`config.mk`:
```
export PLATFORM = ihp-sg13g2
export DESIGN_NAME = mux8_arbiter
export DESIGN_NICKNAME = d
export VERILOG_FILES = /design/src/rtl/mux8_arbiter_pkg.sv /design/src/rtl/multiplexer8.sv /design/src/rtl/mux8_arbiter.sv
export SDC_FILE = /design/constraint.sdc
export NUM_CORES = 1
export LEC_CHECK = 0
export ABC_AREA = 1
export BUFFER_PORTS_ARGS = -buffer_cell sg13g2_buf_2
export CAP_MARGIN = 20
export CORE_MARGIN = 25
export CORE_UTILIZATION = 51
export CTS_CLUSTER_SIZE = 6
export DETAILED_ROUTE_END_ITERATION = 8
export PLACE_DENSITY = 0.88
export SLEW_MARGIN = 0
export SYNTH_ARGS = -nofsm -noshare
export SYNTH_HDL_FRONTEND = slang
export SYNTH_HIERARCHICAL = 1
export SYNTH_SLANG_ARGS = --single-unit
```
`constraint.sdc`:
```
create_clock -name clock -period 1.96 [get_ports clock]
set_clock_uncertainty 0.15 [all_clocks]
set_input_delay 0.49 -clock clock [delete_from_list [all_inputs] [get_ports clock]]
set_output_delay 0.49 -clock clock [all_outputs]
set_load 0.02 [all_outputs]
```
`src/rtl/mux8_arbiter_pkg.sv`:
```
// Shared types and helpers for the mux8_arbiter round-robin sequencer.
package mux8_arbiter_pkg;

  localparam int unsigned NUM_REQ = 8;
  localparam int unsigned SEL_W   = 3;

  typedef enum logic {
    IDLE = 1'b0,
    BUSY = 1'b1
  } mux8_arb_state_e;

  typedef struct packed {
    logic             found;
    logic [SEL_W-1:0] idx;
  } rr_pick_t;

  // First set request scanning ptr, ptr+1, ... with 3-bit wrap.
  function automatic rr_pick_t rr_pick(input logic [NUM_REQ-1:0] req,
                                       input logic [SEL_W-1:0]   ptr);
    rr_pick_t         r;
    logic [SEL_W-1:0] idx;
    r = '0;
    // Walk from the farthest offset back so the nearest hit wins.
    for (int i = NUM_REQ - 1; i >= 0; i--) begin
      idx = ptr + SEL_W'(i);
      if (req[idx]) begin
        r.found = 1'b1;
        r.idx   = idx;
      end
    end
    return r;
  endfunction

endpackage

```
`src/rtl/multiplexer8.sv`:
```
// Eight-way data multiplexer; y is the WIDTH-bit slice of data selected by sel.
module multiplexer8 #(
  parameter int unsigned WIDTH = 32
) (
  input  logic [2:0]         sel,
  input  logic [8*WIDTH-1:0] data,
  output logic [WIDTH-1:0]   y
);

  always_comb begin
    y = data[32'(sel) * WIDTH +: WIDTH];
  end

endmodule

```
`src/rtl/mux8_arbiter.sv`:
```
// Round-robin arbiter driving a multiplexer8 onto one valid/ready channel.
// Define MUX8_ARBITER_LOCK_EN to hold ownership until a req_last beat is accepted.
module mux8_arbiter
  import mux8_arbiter_pkg::*;
#(
  parameter int unsigned WIDTH = 32
) (
  input  logic                 clock,
  input  logic                 reset_n,
  input  logic [7:0]           req,
  input  logic [7:0]           req_last,
  input  logic [8*WIDTH-1:0]   req_data,
  output logic                 out_valid,
  input  logic                 out_ready,
  output logic [WIDTH-1:0]     out_data,
  output logic [2:0]           out_src,
  output logic [7:0]           grant
);

  mux8_arb_state_e  state, state_d;
  logic [SEL_W-1:0] ptr, ptr_d;
  logic [SEL_W-1:0] sel, sel_d;
  rr_pick_t         pick;
  logic             end_of_burst;

`ifdef MUX8_ARBITER_LOCK_EN
  assign end_of_burst = req_last[sel];
`else
  // Every accepted beat releases ownership; req_last has no effect.
  logic unused_req_last;
  assign unused_req_last = ^req_last;
  assign end_of_burst    = 1'b1;
`endif

  // State register.
  always_ff @(posedge clock or negedge reset_n) begin
    if (!reset_n) begin
      state <= IDLE;
      ptr   <= '0;
      sel   <= '0;
    end else begin
      state <= state_d;
      ptr   <= ptr_d;
      sel   <= sel_d;
    end
  end

  // Next-state and channel outputs.
  always_comb begin
    state_d   = state;
    ptr_d     = ptr;
    sel_d     = sel;
    out_valid = 1'b0;
    grant     = '0;
    pick      = rr_pick(req, ptr);
    unique case (state)
      IDLE: begin
        if (pick.found) begin
          sel_d   = pick.idx;
          state_d = BUSY;
        end
      end
      BUSY: begin
        out_valid = req[sel];
        if (!req[sel]) begin
          ptr_d   = sel + SEL_W'(1);
          state_d = IDLE;
        end else if (out_ready) begin
          grant[sel] = 1'b1;
          if (end_of_burst) begin
            ptr_d   = sel + SEL_W'(1);
            state_d = IDLE;
          end
        end
      end
      default: state_d = IDLE;
    endcase
  end

  assign out_src = sel;

  multiplexer8 #(.WIDTH(WIDTH)) u_mux (
    .sel  (sel),
    .data (req_data),
    .y    (out_data)
  );

endmodule

```
==> flow_metrics.tcl <==
set metrics [dict create \
    status "finished with violations" \
    violations "negative setup slack" \
    cap_viol_max_count 0 \
    grt_util_all_layers_pct 11.26 \
    clockPowerShare_pct 1.3 \
    hold_path_end "state" \
    p_comb_share_pct 92.8 \
    ys_types 29 \
    fin_cells 1356 \
    insertion_delay_ps 160 \
    core_area_mm2 0.01797 \
    root_buffer "buf_4" \
    grt_overflow_total 0 \
    grt_first_pass_wirelength_um 44010 \
    syn-num-nets 1268 \
    layout-area-overhead-vs-synth_pct 29.53 \
    intPower_mw 2.956 \
    antenna_found_initial 0 \
    power.net_switching_mw 3.896 \
    dr.first_iter.drc_count 589 \
    rr_worst_depth 12 \
    fin_crit_ps 1981 \
    use_metal2_pct 29.56 \
    switching_share_pct 56.86 \
    hold_depth 2 \
    crit_path_cell_trace "buf_16 -> nor2_2 -> nor3_2 -> a22oi_1 -> nand3_1 -> and2_2 -> nand3_1 -> nor3_2 -> buf_2" \
    slowest_delay_ps 160 \
    dp_cells 1347 \
    max_clock_freq_ghz 0.5047 \
    synth_flop_cell "dfrbpq_1" \
    ant_nets 0 \
    worstSetupStartpoint "req[0]" \
    dpl.hpwl_um 28840 \
    total_leakage_power_nw 439.2 \
    grt_setup_unrepaired "yes" \
    relSlewSlack_pct 89.03 \
    synth_comb_area_leader "simple AND/OR/NAND/NOR gates" \
    period_share_pct 101.1 \
    clk_path_buf_depth 2 \
    slowest_stage "nand3_1" \
    vdd_drop_max_mv 34.23 \
    initial_utilization_pct 53.06 \
    rows 35 \
    synthCells 993 \
    io_buffers 310 \
    synth_compound_area_share_pct 6.849 \
    hold_viol_final 0 \
    p_per_area_mw_per_mm2 554.8 \
    grt_max_degree 9 \
    nWellTaps 0 \
    utilization_pct 68.73 \
    fin_ws_ps -21.20 \
    drv_fanout 0 \
    power_mw 6.853 \
    postSynthRegisterBits 7 \
    grt_pass1_vias 6227 \
    path_clk_slew_ps 30 \
    htreeDepth 1 \
    drt-pass1-iter-count 5 \
    critical_path_buf_inv_count 2 \
    ys_seq_area_share_pct 3.596 \
    endpoint_kind "output port" \
    nets 1632 \
    metal3_usage_pct 16.51 \
    grt_most_used_layer "Metal2" \
    ios 319 \
    dieArea_mm2 0.03487 \
    cp_top_family "simple AND/OR/NAND/NOR gates" \
    yosysWarnings 4 \
    slew_viol_final 0 \
    chipHeight_um 186.7 \
    chipWidth_um 186.7 \
    cp_max_fo 4 \
    cp.arrival_ps 1340 \
    cts_made_buffers 3 \
    worstMarginPinSlew_ps 275.2 \
    routed_via_density 5.120 \
    final_cell_mix "buf_2, nand2_1, inv_1" \
    wl_per_cell_um 23.75 \
    synth_simple_gate_area_share_pct 64.48 \
    via_count 6943 \
    crit_type "input port to output port" \
    totalWireLength_um 32210 \
    gp_congestion 0.6152 \
    drc 0 \
    seq_power_share_pct 5.9 \
    reg2reg_slack_ps 170 \
    final_common_cell "buf_2" \
    reg2reg_from "ptr[1]" \
    antenna_cells 0 \
    cts_sinks 7 \
    avgSynthCellArea_um2 9.604 \
    synth_xor_area_share_pct 0.7610 \
    synthMuxAreaShare_pct 0 \
    metal4_usage_pct 0.5469 \
    synthesis.area_mm2 0.009536 \
    min_path_type "flip-flop to flip-flop" \
    layout-drive-gt1-share_pct 44.10 \
    setup_viol 3 \
    cts_tree "built" \
    regToRegEndpoint "out_src[2]" \
    cp.required_ps 1320 \
    hold_path.startpoint "state" \
    start_kind "input port" \
]
[power by group through the flow]
stage | sequential, mW | clock, mW | combinational (mW)
2_1_floorplan | 0.373 | 0 | 4.93
3_3_place_gp | 0.383 | 0 | 5.94
3_5_place_dp | 0.385 | 0 | 6.09
4_1_cts | 0.390 | 0.0904 | 6.11
5_1_grt | 0.416 | 0.0960 | 6.94
6_report | 0.407 | 0.0900 | 6.36
[final cells by class]
cell class / instances / area, um^2
Clock buffer: 3 / 43.55
Inverter: 185 / 1058
Multi-Input combinational cell: 747 / 6926
Clock inverter: 1 / 5.443
Sequential cell: 7 / 348.4
Fill cell: 996 / 5619
Timing Repair Buffer: 413 / 3972
[cell usage after synthesis, drive strengths merged (4+ instances only)]
library cell,instances,area share (%)
nand2,420,37
inv,185,11
dfrbpq,7,3.6
nor3,7,0.67
nor2b,39,3.7
nand3,90,8.6
nor2,63,4.9
o21ai,7,0.67
nand2b,68,9.4
a21oi,39,5.5
xnor2,4,0.61
buf,54,13
[timing repair]
item	4_1_cts	5_1_grt
pin swaps	0	9
endpoints found under the setup margin	9	37
setup buffers	0	5
resized for setup	5	49
cloned	0	0
hold buffers	0	0
[registers in the layout, indices dropped and copies added (netlist names)]
name and count:
out_src 3, ptr 3, state 1
[routing by layer]
layer | vias up | share of wire [%] | routed length, um
Metal1 | 3642 | - | -
Metal2 | 3014 | 53 | 17190
Metal3 | 285 | 41 | 13310
Metal4 | 2 | 5.2 | 1689
Metal5 | - | 0.065 | 21
[tightest hold or removal path: cells and delay by family (launching register included)]
kind            cells  cell delay (ps)
buf+inv             1               50
flops               1              230
compound gates      1               60
[metrics by stage]
step | instance area, um^2 | setup TNS, ps | hold WS (ps) | worst slack (ps)
after floorplan | 9536 | 0 | 176.6 | 17.74
after global placement | 12020 | 0 | 212.2 | 7.451
after detailed placement | 12020 | 0 | 215.4 | 2.173
after CTS | 12070 | 0 | 224.6 | 1.003
after global routing | 12350 | -442.3 | 247.2 | -90.20
final | 12350 | -31.85 | 216.5 | -21.20
[worst max path at each step]
stage,depth (start not counted),slack (ps),endpoint
6_report,9,-20,grant[0]
5_1_grt,9,-90,grant[0]
4_1_cts,9,1,out_data[13]
3_5_place_dp,9,2,grant[0]
3_3_place_gp,9,7,grant[0]
2_1_floorplan,9,20,grant[5]
[logic make-up after synthesis]
| kind of cell | count (synthesis) |
|---|---|
| AO/OA/AOI/OAI | 51 |
| XOR/XNOR | 5 |
| buffers and inverters | 239 |
| flip-flops | 7 |
| AND/OR/NAND/NOR | 691 |
Note: power is estimated with default switching activity, not from simulation.
